`src/rtl/vend_pkg.sv`:
```
// Shared definitions for the multi-item vending controller: FSM state encoding,
// coin codes and the coin code to cents decoder.
package vend_pkg;

    typedef enum logic [1:0] {
        StIdle   = 2'b00,
        StCredit = 2'b01,
        StVend   = 2'b10,
        StChange = 2'b11
    } vend_state_e;

    localparam logic [1:0] Coin5   = 2'b00;
    localparam logic [1:0] Coin10  = 2'b01;
    localparam logic [1:0] Coin25  = 2'b10;
    localparam logic [1:0] Coin100 = 2'b11;

    function automatic logic [6:0] coin_value(input logic [1:0] code);
        logic [6:0] v;
        unique case (code)
            Coin5:   v = 7'd5;
            Coin10:  v = 7'd10;
            Coin25:  v = 7'd25;
            Coin100: v = 7'd100;
            default: v = 7'd0;
        endcase
        return v;
    endfunction

endpackage

```
`src/rtl/vend_stock.sv`:
```
// Per-item stock counters with decrement on vend, refill to full on restock,
// and a sold-out flag derived directly from each counter.
module vend_stock
    import vend_pkg::*;
#(
    parameter int unsigned N_ITEMS    = 4,
    parameter int unsigned STOCK_W    = 4,
    parameter int unsigned INIT_STOCK = 3,
    parameter int unsigned IDX_W      = 2
) (
    input  logic               clk,
    input  logic               rst,
    input  logic               i_dec_valid,
    input  logic [IDX_W-1:0]   i_dec_idx,
    input  logic               i_restock_valid,
    input  logic [IDX_W-1:0]   i_restock_idx,
    output logic [N_ITEMS-1:0] o_sold_out
);

    logic [STOCK_W-1:0] r_stock [N_ITEMS];

    for (genvar i = 0; i < N_ITEMS; i++) begin : g_item
        always_ff @(posedge clk or negedge rst) begin
            if (!rst) begin
                r_stock[i] <= STOCK_W'(INIT_STOCK);
            end else if (i_restock_valid && (i_restock_idx == IDX_W'(i))) begin
                r_stock[i] <= '1;
            end else if (i_dec_valid && (i_dec_idx == IDX_W'(i)) && (r_stock[i] != '0)) begin
                r_stock[i] <= r_stock[i] - STOCK_W'(1);
            end
        end

        assign o_sold_out[i] = (r_stock[i] == '0);
    end

endmodule

```
`src/rtl/vend_ctrl_multi.sv`:
```
// Multi-item vending controller: Moore FSM with saturating credit, per-item
// prices, change return and an inactivity refund timer.
module vend_ctrl_multi
    import vend_pkg::*;
#(
    parameter int unsigned                  N_ITEMS    = 4,
    parameter int unsigned                  CREDIT_W   = 8,
    parameter int unsigned                  STOCK_W    = 4,
    parameter int unsigned                  INIT_STOCK = 3,
    parameter logic [N_ITEMS*CREDIT_W-1:0]  PRICES     = {8'd100, 8'd75, 8'd50, 8'd25},
    parameter int unsigned                  TIMEOUT    = 100
) (
    input  logic                         clk,
    input  logic                         rst,
    input  logic                         coin_valid,
    input  logic [1:0]                   coin_code,
    input  logic                         sel_valid,
    input  logic [$clog2(N_ITEMS)-1:0]   sel_idx,
    input  logic                         cancel,
    input  logic                         restock_valid,
    input  logic [$clog2(N_ITEMS)-1:0]   restock_idx,
    output logic [1:0]                   state,
    output logic [CREDIT_W-1:0]          credit,
    output logic                         vend_valid,
    output logic [$clog2(N_ITEMS)-1:0]   vend_idx,
    output logic                         change_valid,
    output logic [CREDIT_W-1:0]          change_amt,
    output logic                         coin_reject,
    output logic                         sel_reject,
    output logic [N_ITEMS-1:0]           sold_out
);

    localparam int unsigned        IDX_W      = $clog2(N_ITEMS);
    localparam int unsigned        TO_W       = (TIMEOUT > 1) ? $clog2(TIMEOUT) : 1;
    localparam logic [TO_W-1:0]    TO_LAST    = TO_W'(TIMEOUT - 1);
    localparam logic [CREDIT_W:0]  CREDIT_MAX = {1'b0, {CREDIT_W{1'b1}}};

    vend_state_e         r_state;
    logic [CREDIT_W-1:0] r_credit;
    logic [CREDIT_W-1:0] r_change_amt;
    logic                r_vend_valid;
    logic                r_change_valid;
    logic                r_coin_reject;
    logic                r_sel_reject;
    logic [IDX_W-1:0]    r_vend_idx;
    logic [TO_W-1:0]     r_idle_cnt;

    logic [CREDIT_W-1:0] w_price_tbl [N_ITEMS];
    logic [CREDIT_W:0]   w_coin_sum;
    logic                w_coin_fits;
    logic [CREDIT_W-1:0] w_price;
    logic                w_sel_ok;
    logic                w_dec_valid;
    logic                w_restock_valid;
    logic [N_ITEMS-1:0]  w_sold_out;

    always_comb begin
        for (int i = 0; i < N_ITEMS; i++) begin
            w_price_tbl[i] = PRICES[i*CREDIT_W +: CREDIT_W];
        end
        // One extra bit so an overflowing coin can be detected before it wraps.
        w_coin_sum      = {1'b0, r_credit} + (CREDIT_W+1)'(coin_value(coin_code));
        w_coin_fits     = (w_coin_sum <= CREDIT_MAX);
        w_price         = w_price_tbl[sel_idx];
        w_sel_ok        = (r_credit >= w_price) && !w_sold_out[sel_idx];
        w_dec_valid     = (r_state == StCredit) && !cancel && sel_valid && w_sel_ok;
        w_restock_valid = (r_state == StIdle) && restock_valid;
    end

    vend_stock #(
        .N_ITEMS    (N_ITEMS),
        .STOCK_W    (STOCK_W),
        .INIT_STOCK (INIT_STOCK),
        .IDX_W      (IDX_W)
    ) u_stock (
        .clk             (clk),
        .rst             (rst),
        .i_dec_valid     (w_dec_valid),
        .i_dec_idx       (sel_idx),
        .i_restock_valid (w_restock_valid),
        .i_restock_idx   (restock_idx),
        .o_sold_out      (w_sold_out)
    );

    always_ff @(posedge clk or negedge rst) begin
        if (!rst) begin
            r_state        <= StIdle;
            r_credit       <= '0;
            r_change_amt   <= '0;
            r_vend_valid   <= 1'b0;
            r_change_valid <= 1'b0;
            r_coin_reject  <= 1'b0;
            r_sel_reject   <= 1'b0;
            r_vend_idx     <= '0;
            r_idle_cnt     <= '0;
        end else begin
            r_vend_valid   <= 1'b0;
            r_change_valid <= 1'b0;
            r_change_amt   <= '0;
            r_coin_reject  <= 1'b0;
            r_sel_reject   <= 1'b0;
            unique case (r_state)
                StIdle: begin
                    if (coin_valid) begin
                        if (w_coin_fits) begin
                            r_credit   <= w_coin_sum[CREDIT_W-1:0];
                            r_idle_cnt <= '0;
                            r_state    <= StCredit;
                        end else begin
                            r_coin_reject <= 1'b1;
                        end
                    end
                end
                StCredit: begin
                    if (cancel) begin
                        r_state        <= StChange;
                        r_change_valid <= 1'b1;
                        r_change_amt   <= r_credit;
                    end else if (sel_valid) begin
                        if (w_sel_ok) begin
                            r_state      <= StVend;
                            r_vend_valid <= 1'b1;
                            r_vend_idx   <= sel_idx;
                            r_credit     <= r_credit - w_price;
                        end else begin
                            r_sel_reject <= 1'b1;
                            r_idle_cnt   <= '0;
                        end
                    end else if (coin_valid && w_coin_fits) begin
                        r_credit   <= w_coin_sum[CREDIT_W-1:0];
                        r_idle_cnt <= '0;
                    end else if (r_idle_cnt == TO_LAST) begin
                        // A rejected coin does not restart the timer.
                        r_coin_reject  <= coin_valid;
                        r_state        <= StChange;
                        r_change_valid <= 1'b1;
                        r_change_amt   <= r_credit;
                    end else begin
                        r_coin_reject <= coin_valid;
                        r_idle_cnt    <= r_idle_cnt + TO_W'(1);
                    end
                end
                StVend: begin
                    r_coin_reject <= coin_valid;
                    if (r_credit != '0) begin
                        r_state        <= StChange;
                        r_change_valid <= 1'b1;
                        r_change_amt   <= r_credit;
                    end else begin
                        r_state <= StIdle;
                    end
                end
                StChange: begin
                    r_coin_reject <= coin_valid;
                    r_credit      <= '0;
                    r_state       <= StIdle;
                end
                default: r_state <= StIdle;
            endcase
        end
    end

    assign state        = r_state;
    assign credit       = r_credit;
    assign vend_valid   = r_vend_valid;
    assign vend_idx     = r_vend_idx;
    assign change_valid = r_change_valid;
    assign change_amt   = r_change_amt;
    assign coin_reject  = r_coin_reject;
    assign sel_reject   = r_sel_reject;
    assign sold_out     = w_sold_out;

endmodule

```
`config.mk`:
```
export PLATFORM = ihp-sg13g2
export DESIGN_NAME = vend_ctrl_multi
export DESIGN_NICKNAME = d
export VERILOG_FILES = /design/src/rtl/vend_pkg.sv /design/src/rtl/vend_stock.sv /design/src/rtl/vend_ctrl_multi.sv
export SDC_FILE = /design/constraint.sdc
export NUM_CORES = 1
export LEC_CHECK = 0
export ABC_AREA = 1
export BUFFER_PORTS_ARGS = -buffer_cell sg13g2_buf_2
export CELL_PAD_IN_SITES_DETAIL_PLACEMENT = 1
export CELL_PAD_IN_SITES_GLOBAL_PLACEMENT = 2
export CORE_MARGIN = 35
export CORE_UTILIZATION = 37
export DETAILED_ROUTE_END_ITERATION = 6
export GPL_TIMING_DRIVEN = 0
export PLACE_DENSITY_LB_ADDON = 0.1
export SYNTH_ARGS = -nofsm -noshare
export SYNTH_HDL_FRONTEND = slang
export SYNTH_SLANG_ARGS = --single-unit
```
`constraint.sdc`:
```
create_clock -name clk -period 1.97 [get_ports clk]
set_input_delay 0.0985 -clock clk [delete_from_list [all_inputs] [get_ports clk]]
set_output_delay 0.0985 -clock clk [all_outputs]
set_load 0.02 [all_outputs]
```
== After elaboration in Yosys (flattened, before gate mapping) ==
Index checks and enable logic that the tools add are counted.
Word-level totals
  flip-flop bits (word level): 47
  input bits: 12
  output and inout port bits: 28
  word-level logic and storage cells: 157
Operators by class
  $add $sub $neg: 7
  magnitude comparators: 4
  eq/ne operators: 23
  mux-type cells: 64
  bitwise gates (word level): 2
  reductions and logical operators: 44
Operators with widths (count)
  $mux W8: 13
  $mux W7: 7
  $mux W4: 8
  $pmux W7 S4: 1
  $pmux W8 S3: 1
  $mux W1: 19
  $logic_and A1 B1 Y1: 18
  $bmux W8 S2: 1
  $eq A2 B2 Y1 const B: 8
  $logic_not A4 Y1: 4
  $mux W2: 8
  $pmux W8 S2: 1
  $reduce_bool A4 Y1: 4
  $sub A4 B1 Y4 const B: 4
  $pmux W7 S2: 1
  $ne A4 B4 Y1 const B: 3
  $reduce_and A6 Y1: 2
  $reduce_bool A2 Y1: 5
  $add A8 B7 Y9: 1
  $le A9 B8 Y1 const B: 1
  $eq A2 B1 Y1 const B: 4
  $ge A8 B8 Y1: 1
  $logic_not A2 Y1: 4
  $pmux W2 S4: 1
  20 further kinds: 24

== Depth between registers and ports, before layout ==
Gate-level depths: netlist (run 1).
  depth in word-level cells: 11
  depth in mapped cells: 19
  mapped depth without buffers: 18

== Modules after synthesis ==
Synthesis (run 1) repeated with hierarchy kept, for this count alone.
Second synthesis, totals
  cell total of the unflattened synthesis: 425
  area, all modules: 5533.9 sq um
By module, submodules not included
  vend_ctrl_multi: times used 1, cells an instance 302, area an instance 3822.9 sq um, seq. area each 1518.7 sq um
  vend_stock: times used 1, cells an instance 123, area an instance 1711.0 sq um, seq. area each 783.8 sq um

== Least setup slack after synthesis (run 1) ==
OpenSTA, ideal clock, no wires.
  path kind: register to register
  start: register r_credit[0], in the netlist credit[0]
  end: register r_idle_cnt[2]
  setup time: 0.120 ns
  arrival: 1.631 ns
  required time: 1.850 ns
  slack: 0.220 ns
  stages on the path, launching flop included: 19
  path buffers: 1
  period minus slack after synthesis: 1.750 ns
  cell sequence: dfrbpq_1 > inv_1 > nor2_1 > a21oi_1 > nor2_1 > nand2_1 > o21ai_1 > nand2_1 > nand2_1 > nand3_1 > nand2_1 > nand2_1 > nand2_2 > nand2_2 > nor2b_1 > nor2_2 > buf_4 > nand3_1 > nand2_1
On the way
  cells in the longest elaborated chain, start to end: 7
  elaborated cells between the ends (all ways): 13
  those cells by class: 1 x add/sub; 2 x order compare; 3 x eq/ne; 4 x mux; 3 x reduce/logical
Ends and longest elaborated chain
  from (decl): RTL line vend_ctrl_multi.sv:39  | logic [CREDIT_W-1:0] r_credit;
  from (signal assigned): RTL line vend_ctrl_multi.sv:106  | r_credit <= w_coin_sum[CREDIT_W-1:0];
  from (signal assigned): RTL line vend_ctrl_multi.sv:124  | r_credit <= r_credit - w_price;
  from (signal assigned): RTL line vend_ctrl_multi.sv:130  | r_credit <= w_coin_sum[CREDIT_W-1:0];
  $add A8 B7 Y9: RTL line vend_ctrl_multi.sv:62  | w_coin_sum = {1'b0, r_credit} + (CREDIT_W+1)'(coin_value(coin_code));
  $le A9 B8 Y1: RTL line vend_ctrl_multi.sv:63  | w_coin_fits = (w_coin_sum <= CREDIT_MAX);
  $logic_and A1 B1 Y1: RTL line vend_ctrl_multi.sv:129  | end else if (coin_valid && w_coin_fits) begin
  $mux W7: RTL line vend_ctrl_multi.sv:129
  $mux W7: RTL line vend_ctrl_multi.sv:119  | end else if (sel_valid) begin
  $mux W7: RTL line vend_ctrl_multi.sv:115  | if (cancel) begin
  $pmux W7 S2: RTL line vend_ctrl_multi.sv:102  | unique case (r_state)
  to (signal assigned): RTL line vend_ctrl_multi.sv:140  | r_idle_cnt <= r_idle_cnt + TO_W'(1);
  to (decl): RTL line vend_ctrl_multi.sv:46  | logic [TO_W-1:0] r_idle_cnt;
Several ways; a longest one is shown, not always the timed one. The select of a mux whose other input is x is not followed.
A chain may end at the register's enable or synchronous reset.

== Worst setup path after layout (run 1) ==
  start: register r_credit[0], in the netlist credit[0]
  end: register r_change_amt[3], in the netlist change_amt[3]
On the way
  cells in the longest elaborated chain, start to end: 7
  elaborated cells between the ends (all ways): 9
  those cells by class: 1 x add/sub; 1 x order compare; 5 x mux; 2 x reduce/logical
Ends and longest elaborated chain
  $add A8 B7 Y9: RTL line vend_ctrl_multi.sv:62
  $le A9 B8 Y1: RTL line vend_ctrl_multi.sv:63
  $logic_and A1 B1 Y1: RTL line vend_ctrl_multi.sv:129
  $mux W8: RTL line vend_ctrl_multi.sv:129
  $mux W8: RTL line vend_ctrl_multi.sv:119
  $mux W8: RTL line vend_ctrl_multi.sv:115
  $pmux W8 S2 *: RTL line vend_ctrl_multi.sv:102
  to (signal assigned): RTL line vend_ctrl_multi.sv:118  | r_change_amt <= r_credit;
  to (signal assigned): RTL line vend_ctrl_multi.sv:137  | r_change_amt <= r_credit;
  to (signal assigned): RTL line vend_ctrl_multi.sv:148  | r_change_amt <= r_credit;
  to (decl): RTL line vend_ctrl_multi.sv:40  | logic [CREDIT_W-1:0] r_change_amt;
Mark *: on every way between the ends. The rest lies on a longest branch, timed or not.

==> results.json, run 1 <==
{
  "status": "completed",
  "timing.rr.start": "credit[0]",
  "core_area_sq_um": 14200,
  "n_antenna_cell": 0,
  "viasPerCell": 5.57,
  "r2r-end": "change_amt[3]",
  "min_from": "coin_valid",
  "yosysWarnings": 1,
  "r2r_slack_ns": 0.03,
  "relSlewSlack": 0.890,
  "rsz0062_at_grt": "true",
  "clk_latency_ns": 0.24,
  "final_cell_mix": "82 x buf_1, 77 x nand2_1, 47 x inv_1, 44 x dfrbpq_1, 42 x nor2_1",
  "drv_fanout": 0,
  "htreeDepth": 3,
  "row_count": 31,
  "place.gp.congestion": 0.482,
  "drive_gt1_frac": 0.228,
  "final.min_clock_period_ns": 1.94,
  "critPathBufInv": 5,
  "ant_nets": 0,
  "setup_violations": 0,
  "final_net_count": 570,
  "slowest_stage": "dfrbpq_2",
  "hold_ws_ns": 0.0633,
  "max_cap_viol_count": 0,
  "slew_violations": 0,
  "final_common_cell": "buf_1",
  "portBuffers": 38,
  "cts.clk_slew.worst_paths_ns": 0.05,
  "leakagePower_uw": 0.426,
  "whs_endpoint": "coin_reject",
  "drc": 0,
  "ys_types": 28,
  "fin_total_pwr_uw": 4040,
  "route.vias.total": 3105,
  "dr.pass1.iters": 4,
  "required_ns": 2.08,
  "endpoint_kind": "register",
  "area_delta_synth_final_pct": 28.1,
  "vdd_ir_drop_max_v": 0.00848,
  "cts_sinks": 47,
  "worstPathMaxFanout": 8,
  "min_delay_path_depth": 3,
  "path_cells": "inv_2, nor2_2, a21oi_2, nor2_2, nand2_2, o21ai_1, buf_1, nand2_2, nand2_2, nand3_1, nand2_2, nand2_2, nand2_2, nand2_2, buf_8, nor2b_2, nor2_2, buf_8, buf_16, a21oi_2",
  "start_util": 0.384,
  "avgSynthCellArea_sq_um": 13.1,
  "post-dp-hpwl_um": 10100,
  "grt.total_usage": 0.0536,
  "wirelength_um": 14400,
  "syn_inst": 414,
  "syn-cell-area_sq_um": 5440,
  "synth_ff_type": "dfrbpq_1",
  "crit_type": "register to register",
  "hold_class": "input port to register",
  "setup_tns_ns": 0,
  "yosysSeqAreaShare": 0.423,
  "routedWlPerCell_um": 25.9,
  "min_period_over_period": 0.984,
  "tightest_slew_ns": 0.276,
  "final_core_util": 0.491,
  "antenna_found_initial": 0,
  "cts_root_buffer": "buf_4",
  "r2r_cells": 20,
  "cp_common_cell": "nand2_2",
  "synth-seq-cells": 47,
  "drt_iter0_markers": 120,
  "tapCellCount": 0,
  "cts_buffers": 9,
  "fmax_ghz": 0.516,
  "postCtsHoldBufs": 0,
  "grt.overflow.total": 0,
  "die_y_um": 191,
  "cts_tree": "done",
  "fin_skew_ns": 0.00813,
  "synthesis.nets": 426,
  "ctsLongestPathBuffers": 2,
  "cpLargestDelayFamily": "simple AND/OR/NAND/NOR gates",
  "dieWidth_um": 191,
  "powerDensity_nw_per_um2": 580,
  "cp-start-kind": "register",
  "grt_max_degree": 9,
  "dieArea_sq_um": 36600,
  "grt_pass1_wl_um": 22500,
  "finalHoldViolCount": 0,
  "worstPathArrival_ns": 2.05,
  "grt_pass1_vias": 3337,
  "slowest_delay_ns": 0.21,
  "io-pin-count": 40
}
==> worst reg2reg max path: cells and delay by family (launching register included) <==
family,cells,stage delay (ns)
flip-flops,1,0.21
AO/OA/AOI/OAI,3,0.25
AND/OR/NAND/NOR,12,0.93
buffers and inverters,5,0.43
==> cells by family (layout without fill, tap and decap cells) <==
kind of cell              count (synthesis)  count (layout)  synth area share
and+or+nand+nor                         249             249             0.382
buffers and inverters                    56             199            0.0670
DFF                                      47              47             0.423
AOI/OAI and AO/OA                        44              44            0.0797
xor gates and xnor gates                 18              18            0.0480
==> synth_stat cells (4+ instances only) <==
| master | instances | area [sq um] |
|---|---|---|
| inv_1 | 50 | 272 |
| xor2_1 | 6 | 87.1 |
| nand2_1 | 92 | 668 |
| nor2_1 | 46 | 334 |
| nor2b_1 | 15 | 136 |
| nand2b_1 | 7 | 63.5 |
| dfrbpq_1 | 47 | 2300 |
| nor3_1 | 20 | 181 |
| xnor2_1 | 12 | 174 |
| nand3_1 | 41 | 372 |
| a21o_1 | 4 | 50.8 |
| o21ai_1 | 14 | 127 |
| a21oi_1 | 21 | 191 |
| nand2_2 | 13 | 142 |
==> worst max-delay path by stage <==
stage | from | endpoint | slack, ns | cells past startpoint
floorplan | credit[0] | r_idle_cnt[2] | 0.22 | 18
CTS | credit[0] | credit[2] | 0.001 | 29
global placement | sel_idx[1] | u_stock.r_stock[14] | -0.20 | 17
global route | credit[3] | r_idle_cnt[2] | -0.11 | 16
detailed placement | sel_idx[0] | u_stock.r_stock[12] | -0.45 | 16
finish | credit[0] | change_amt[3] | 0.03 | 20
==> repair_timing <==
action | in CTS | in global routing
pin swaps | 5 | 13
setup buffers | 74 | 34
endpoints found under the hold margin | 0 | 0
setup endpoints to repair | 42 | 42
resized for setup | 16 | 45
gates cloned | 0 | 0
==> report_power, final <==
| group | internal, uW | switching [uW] |
|---|---|---|
| logic | 760 | 1020 |
| clock network | 170 | 223 |
| registers | 1700 | 160 |
==> stage by stage <==
step	area, sq um	setup WS, ns	cells
global placement	5780	-0.199	452
CTS	6600	0.00105	548
detailed placement	5880	-0.452	465
finish	6970	0.0312	557
floorplan	5440	0.220	414
global route	6970	-0.105	557
==> area by class of cell <==
type / count / area [sq um]
clock buffer: 9 / 131
timing repair buffer: 134 / 1230
multi-input combinational: 311 / 2910
buffer: 3 / 78.0
fill: 1069 / 7210
clock inverter: 1 / 5.44
sequential: 47 / 2310
inverter: 52 / 308
==> sequential cells by signal, indices dropped and copies added, names as in the netlist, 2 cells and up <==
register	flops
change_amt	8
credit	8
r_idle_cnt	7
state	2
u_stock.r_stock	16
vend_idx	2
==> metal layers <==
metal   GRT usage  routed length (um)
Metal2      0.138                8300
Metal3     0.0796                5820
Metal4    0.00273                 253
Metal5          0                  26
(Power assumes the default switching activity.)
==> run 2: changes to the inputs <==
--- a/config.mk
+++ b/config.mk
@@ -16,4 +16,5 @@
 export PLACE_DENSITY_LB_ADDON = 0.1
 export SYNTH_ARGS = -nofsm -noshare
 export SYNTH_HDL_FRONTEND = slang
+export SYNTH_HIERARCHICAL = 1
 export SYNTH_SLANG_ARGS = --single-unit
==> run 2 against run 1 <==
  * Critical endpoint is now u_stock/r_stock[3]
  * Maximum frequency up 8.7%
  * Area after synthesis increased by 1.7%
  * First-iteration DRC count is 20% lower
  * Highest routed layer is now Metal4
  * Worst hold slack worse by 0.023 ns
  * Cell count is 10% lower
==> results.json, run 2 <==
{
  "leakagePower_uw": 0.473,
  "avgSynthCellArea_sq_um": 13.0,
  "grt.overflow.total": 0,
  "area_delta_synth_final_pct": 13.6,
  "fmax_ghz": 0.560,
  "slowest_stage": "nand3_1",
  "synthTopCellsByArea": "dfrbpq_1 42%, nand2_1 13%, nand3_1 6.7%",
  "worstPathMaxFanout": 8,
  "setup_violations": 0,
  "max_cap_viol_count": 0,
  "row_count": 31,
  "core_area_sq_um": 14300,
  "min_period_over_period": 0.906,
  "dp_cells": 476,
  "synth_common_cells": "101 x nand2_1, 58 x inv_1, 47 x dfrbpq_1, 41 x nand3_1, 33 x nor2_1",
  "die_y_um": 192,
  "cp-start-kind": "input port",
  "syn-cell-area_sq_um": 5530,
  "start_util": 0.387,
  "drt_iter0_markers": 96,
  "slowest_delay_ns": 0.13,
  "crit_type": "input port to register",
  "ant_nets": 0,
  "hold_class": "input port to register",
  "tightest_slew_ns": 0.397,
  "regMostFlops": "u_stock/r_stock",
  "final_cell_mix": "98 x nand2_1, 54 x inv_1, 43 x dfrbpq_1, 41 x nand3_1, 40 x buf_2",
  "postCtsHoldBufs": 0,
  "grt_max_degree": 9,
  "yosysMostFrequentCell": "nand2_1",
  "drc": 0,
  "cp_common_cell": "nand2_2",
  "yosysSeqAreaShare": 0.416,
  "critPathBufInv": 4,
  "drv_fanout": 0,
  "slew_violations": 0,
  "synthesis.nets": 437,
  "routedWlPerCell_um": 26.0,
  "path_cells": "buf_4, buf_8, buf_4, xor2_1, nand2_1, a21oi_2, nand2_2, nand3_1, nand2_2, nand2_2, nand2_2, nand3_1, nand2_2, nand2_2, nor2_2, nand2_2, inv_4, nand2_2, nor2_2, nand3_1, a21o_1",
  "cts_sinks": 47,
  "fin_total_pwr_uw": 3740,
  "grt_pass1_wl_um": 20100,
  "wirelength_um": 13000,
  "htreeDepth": 3,
  "dr.pass1.iters": 4,
  "dieWidth_um": 192,
  "final.min_clock_period_ns": 1.78,
  "tapCellCount": 0,
  "clk_latency_ns": 0.24,
  "required_ns": 2.09,
  "drive_gt1_frac": 0.234,
  "finalHoldViolCount": 0,
  "vdd_ir_drop_max_v": 0.00726,
  "fin_skew_ns": 0.0124,
  "viasPerCell": 5.65,
  "cts.clk_slew.worst_paths_ns": 0.05,
  "synth-seq-cells": 47,
  "hold_ws_ns": 0.0399,
  "dieArea_sq_um": 37000,
  "ys_types": 27,
  "cts_root_buffer": "buf_4",
  "worstPathArrival_ns": 1.90,
  "grt.total_usage": 0.0476,
  "status": "completed",
  "post-dp-hpwl_um": 10300,
  "cts_buffers": 9,
  "n_antenna_cell": 0,
  "grt_pass1_vias": 3134,
  "final_common_cell": "nand2_1",
  "largest_reg_flops": 16,
  "io-pin-count": 40,
  "cpLargestDelayFamily": "simple AND/OR/NAND/NOR gates",
  "yosys.area.top_type": "dfrbpq_1",
  "cts_tree": "done",
  "powerDensity_nw_per_um2": 595,
  "final_net_count": 513,
  "syn_inst": 425,
  "relSlewSlack": 0.842,
  "ctsLongestPathBuffers": 2,
  "layout.cells.non_filler": 500,
  "place.gp.congestion": 0.520,
  "endpoint_kind": "register",
  "antenna_found_initial": 0,
  "yosysWarnings": 4,
  "portBuffers": 39,
  "synth_top_area_share": 0.416,
  "synth_ff_type": "dfrbpq_1",
  "route.vias.total": 2825
}
[run 2: cell count changes in the layout (fill, tap and decap cells not counted), moves of 4 or more]
cell | before | now
a21oi_1 | 12 | 26
nand2_1 | 77 | 98
nor2_1 | 42 | 32
a21oi_2 | 11 | 1
nand4_1 | 0 | 7
nand2_2 | 28 | 34
buf_1 | 82 | 23
nor3_1 | 19 | 8
inv_1 | 47 | 54
xnor2_1 | 12 | 6
buf_8 | 8 | 4
nor2b_1 | 12 | 4
[run 2: per-stage QoR]
| stage | util | instance area [sq um] | worst slack (ns) | setup TNS, ns |
|---|---|---|---|---|
| after floorplan | - | 5530 | 0.153 | 0 |
| after global placement | 0.412 | 5890 | -0.151 | -1.75 |
| after detailed placement | 0.418 | 5970 | -0.436 | -6.65 |
| after CTS | 0.429 | 6130 | 0.0121 | 0 |
| after global routing | 0.440 | 6290 | -0.0239 | -0.0679 |
| final | 0.440 | 6290 | 0.186 | 0 |
[run 2: repair_timing]
action,4_1_cts,5_1_grt
gates resized for setup,7,13
endpoints found under the setup margin,16,39
pin swaps,0,6
setup buffers,1,13
[run 2: kinds of logic after synthesis]
| group | after synthesis | synth area share |
|---|---|---|
| compound gates | 47 | 0.0813 |
| buf+inv | 65 | 0.0754 |
| simple gates | 251 | 0.388 |
| flops | 47 | 0.416 |
| xor+xnor | 15 | 0.0393 |
[run 2: worst reg2reg max path, stage delays in order, from the launching register on]
cell      delay, ns
dfrbpq_2       0.22
inv_2          0.06
nand2_2        0.05
a21oi_2        0.08
nand2_2        0.04
nand3_1        0.11
nand2_2        0.06
nand2_2        0.07
nand2_2        0.04
nand3_1        0.10
nand2_2        0.06
nand2_2        0.07
nor2_2         0.09
nand2_2        0.12
inv_4          0.05
nand2_2        0.06
nor2_2         0.12
nand3_1        0.13
a21o_1         0.13
[run 2: final timing paths]
check                           depth (start not counted)            endpoint               start  slack (ns)
worst min register to register                          2  u_stock/r_stock[6]  u_stock/r_stock[6]        0.29
worst max-delay path                                   21  u_stock/r_stock[3]          sel_idx[0]        0.19
worst min-delay path                                    3         coin_reject          coin_valid        0.04
min in group asynchronous                               1       r_idle_cnt[3]                 rst        0.05
max in group asynchronous                               4          sel_reject                 rst        1.17
worst max register to register                         18  u_stock/r_stock[3]           credit[0]        0.19
[run 2: metal layers]
layer | wire, um | part of all wire | track usage | vias to the layer above
Metal2 | 6590 | 0.51 | 0.105 | 1275
Metal1 | - | - | - | 1542
Metal5 | 0 | 0 | 0 | -
Metal3 | 6350 | 0.49 | 0.0874 | 8
Metal4 | 55 | 0.0042 | 0 | 0
[run 2: cell type report]
class,instances,area (sq um)
clock inverters,1,5.44
multi-input cells,313,2840
clock buffers,9,131
repair buffers,65,573
inverters,61,354
flip-flops and latches,47,2310
plain buffers,4,79.8
fillers,1091,8000
[run 2: report_power, final]
part	total (uW)	switching, uW	internal, uW
clock network	400	230	170
logic	1460	878	580
registers	1890	165	1720
total	3740	1270	2470
==> run 3: changes to the inputs <==
--- a/config.mk
+++ b/config.mk
@@ -5,12 +5,11 @@
 export SDC_FILE = /design/constraint.sdc
 export NUM_CORES = 1
 export LEC_CHECK = 0
-export ABC_AREA = 1
 export BUFFER_PORTS_ARGS = -buffer_cell sg13g2_buf_2
 export CELL_PAD_IN_SITES_DETAIL_PLACEMENT = 1
 export CELL_PAD_IN_SITES_GLOBAL_PLACEMENT = 2
 export CORE_MARGIN = 35
-export CORE_UTILIZATION = 37
+export CORE_UTILIZATION = 38
 export DETAILED_ROUTE_END_ITERATION = 6
 export GPL_TIMING_DRIVEN = 0
 export PLACE_DENSITY_LB_ADDON = 0.1
==> run 3 against run 2 <==
  * Worst hold slack better by 0.0031 ns
  * Die area up 0.48%
  * Clock-buffer cell count unchanged
  * Global-route usage up 0.74 points
  * Area after synthesis up 3.5%
  * Synthesized cell count down 3.8%
==> results.json, run 3 <==
{
  "ant_nets": 0,
  "vdd_ir_drop_max_v": 0.00871,
  "slowest_stage": "a21oi_1",
  "finalHoldViolCount": 0,
  "wl_metal3_um": 7450,
  "dr.pass1.iters": 4,
  "grt_max_degree": 9,
  "fin_total_pwr_uw": 4380,
  "min_period_over_period": 0.964,
  "syn-cell-area_sq_um": 5730,
  "row_count": 31,
  "htreeDepth": 3,
  "hold_ws_ns": 0.0429,
  "synth_comb_area_leader": "simple AND/OR/NAND/NOR gates",
  "grt.overflow.total": 0,
  "synthesis.nets": 421,
  "cts.clk_slew.worst_paths_ns": 0.06,
  "cts_tree": "done",
  "largest_reg_flops": 16,
  "synthMuxAreaShare": 0.0193,
  "internal_power_uw": 2800,
  "cts_root_buffer": "buf_4",
  "clkPwrFrac": 0.092,
  "drv_fanout": 0,
  "slowest_delay_ns": 0.25,
  "worstPathMaxFanout": 5,
  "synth-seq-cells": 47,
  "cts_buffers": 9,
  "endpoint_kind": "register",
  "timing.rr.start": "credit[2]",
  "viasPerCell": 6.42,
  "yosysSeqAreaShare": 0.402,
  "n_antenna_cell": 0,
  "synth_ff_type": "dfrbpq_1",
  "drt_iter0_markers": 163,
  "area_delta_synth_final_pct": 20.2,
  "rsz0062_at_grt": "true",
  "leakagePower_uw": 0.451,
  "route.vias.total": 3340,
  "setup_violations": 0,
  "synth_top_area_share": 0.402,
  "avgSynthCellArea_sq_um": 14.0,
  "yosysMostFrequentCell": "o21ai_1",
  "min_from": "coin_valid",
  "final_common_cell": "buf_1",
  "synth_compound_area_frac": 0.194,
  "startpoint": "credit[2]",
  "max_cap_viol_count": 0,
  "post_synth_and_or_nand_nor_area_fraction": 0.307,
  "relSlewSlack": 0.878,
  "wirelength_um": 15800,
  "ys_types": 34,
  "hold_class": "input port to register",
  "portBuffers": 39,
  "dieWidth_um": 193,
  "p_sw_uw": 1570,
  "required_ns": 2.06,
  "r2r_slack_ns": 0.07,
  "synth_common_cells": "49 x o21ai_1, 47 x dfrbpq_1, 42 x nand2_1, 37 x nor2_1, 26 x inv_1",
  "powerDensity_nw_per_um2": 636,
  "syn_inst": 409,
  "multi_input_area_sq_um": 3130,
  "regMostFlops": "u_stock/r_stock",
  "cpLargestDelayFamily": "compound AO/OA/AOI/OAI gates",
  "synth_xor_area_frac": 0.0177,
  "sw_frac_of_total": 0.359,
  "crit_type": "register to register",
  "metal2_length_um": 8000,
  "yosysWarnings": 4,
  "place.gp.congestion": 0.513,
  "p_seq_frac": 0.424,
  "yosys.area.top_type": "dfrbpq_1",
  "final_core_util": 0.480,
  "status": "completed",
  "antenna_found_initial": 0,
  "worstPathArrival_ns": 1.99,
  "routedWlPerCell_um": 30.3,
  "cp-start-kind": "register",
  "grt_pass1_vias": 3453,
  "wl_metal4_um": 299,
  "ctsLongestPathBuffers": 2,
  "core_area_sq_um": 14300,
  "io-pin-count": 40,
  "synthTopCellsByArea": "dfrbpq_1 40%, o21ai_1 7.8%, nand2_1 5.3%",
  "combPwrFrac": 0.484,
  "path_cells": "buf_1, buf_1, and3_1, o21ai_1, and4_1, o21ai_1, nand2_1, a21oi_1, nor2_1, a21oi_1",
  "cts_sinks": 47,
  "final_cell_mix": "67 x buf_1, 49 x o21ai_1, 43 x dfrbpq_1, 42 x nand2_1, 42 x buf_2",
  "clk_latency_ns": 0.24,
  "die_y_um": 193,
  "grt_pass1_wl_um": 23400,
  "regArea_sq_um": 2310,
  "start_util": 0.399,
  "fin_skew_ns": 0.0124,
  "drc": 0,
  "critPathBufInv": 2,
  "post-dp-hpwl_um": 11900,
  "slew_violations": 0,
  "num-fill-cells": 1040,
  "final_net_count": 533,
  "dieArea_sq_um": 37200,
  "fmax_ghz": 0.526,
  "grt.total_usage": 0.0550,
  "tightest_slew_ns": 0.305,
  "tapCellCount": 0,
  "drive_gt1_frac": 0.171,
  "final.min_clock_period_ns": 1.90,
  "routed.top_layer": "Metal5"
}
run 3: cell count changes in the layout (fill, tap and decap cells not counted), moves of 12 or more:
cell	delta
o21ai_1	+34
inv_1	-32
nand3_1	-23
a22oi_1	+12
nand2_2	-34
buf_1	+44
nand2_1	-56
and2_1	+14
run 3: final cells by class:
cell class,count,share of cell area
inverters,26,0.0224
multi-input cells,316,0.454
clock inverters,1,0.000791
repair buffers,102,0.135
clock buffers,9,0.0190
plain buffers,19,0.0327
flip-flops and latches,47,0.336
run 3: per-stage QoR:
step	instance area [sq um]	std cells	setup WS, ns	TNS, ns
6_report	6880	520	0.0701	0
5_1_grt	6880	520	-0.0729	-0.664
4_1_cts	6550	494	0.000142	0
3_5_place_dp	6250	472	-0.453	-6.35
3_3_place_gp	6080	448	-0.294	-3.03
2_1_floorplan	5730	409	0.140	0
run 3: cells by family (layout without fill, tap and decap cells):
group                     Yosys count  count (layout)
and+or+nand+nor                   195             195
xor gates and xnor gates            7               7
AOI/OAI and AO/OA                 109             109
buffers and inverters              46             157
muxes                               5               5
DFF                                47              47
run 3: path summary, 6_finish.rpt:
kind / cells after the start / to
worst max-delay path: 10 / credit[3]
worst min-delay path: 3 / coin_reject
worst max register to register: 10 / credit[3]
worst min register to register: 2 / vend_idx[0]
max in group asynchronous: 4 / u_stock/r_stock[12]
min in group asynchronous: 2 / credit[5]
run 3: layer usage:
metal   track usage  up-vias
Metal1            -     1692
Metal2        0.124     1602
Metal3       0.0976       44
Metal4     0.000591        2
Metal5            0        -
run 3: worst min-delay path: cells and delay by family:
family / cells / cell delay (ns)
compound gates: 1 / 0.04
buf+inv: 2 / 0.11
run 3: timing repair:
action,CTS,global route
resized for setup,20,23
setup buffers,12,28
setup endpoints to repair,29,39
hold buffers,0,0
endpoints found under the hold margin,0,0
pin swaps,7,11
run 3: power groups by stage:
stage	registers [uW]	logic, uW	clock network (uW)
CTS	1860	1870	423
detailed placement	1880	1780	0
global placement	1880	1690	0
global route	1880	2330	457
floorplan	1950	1070	0
finish	1860	2120	403
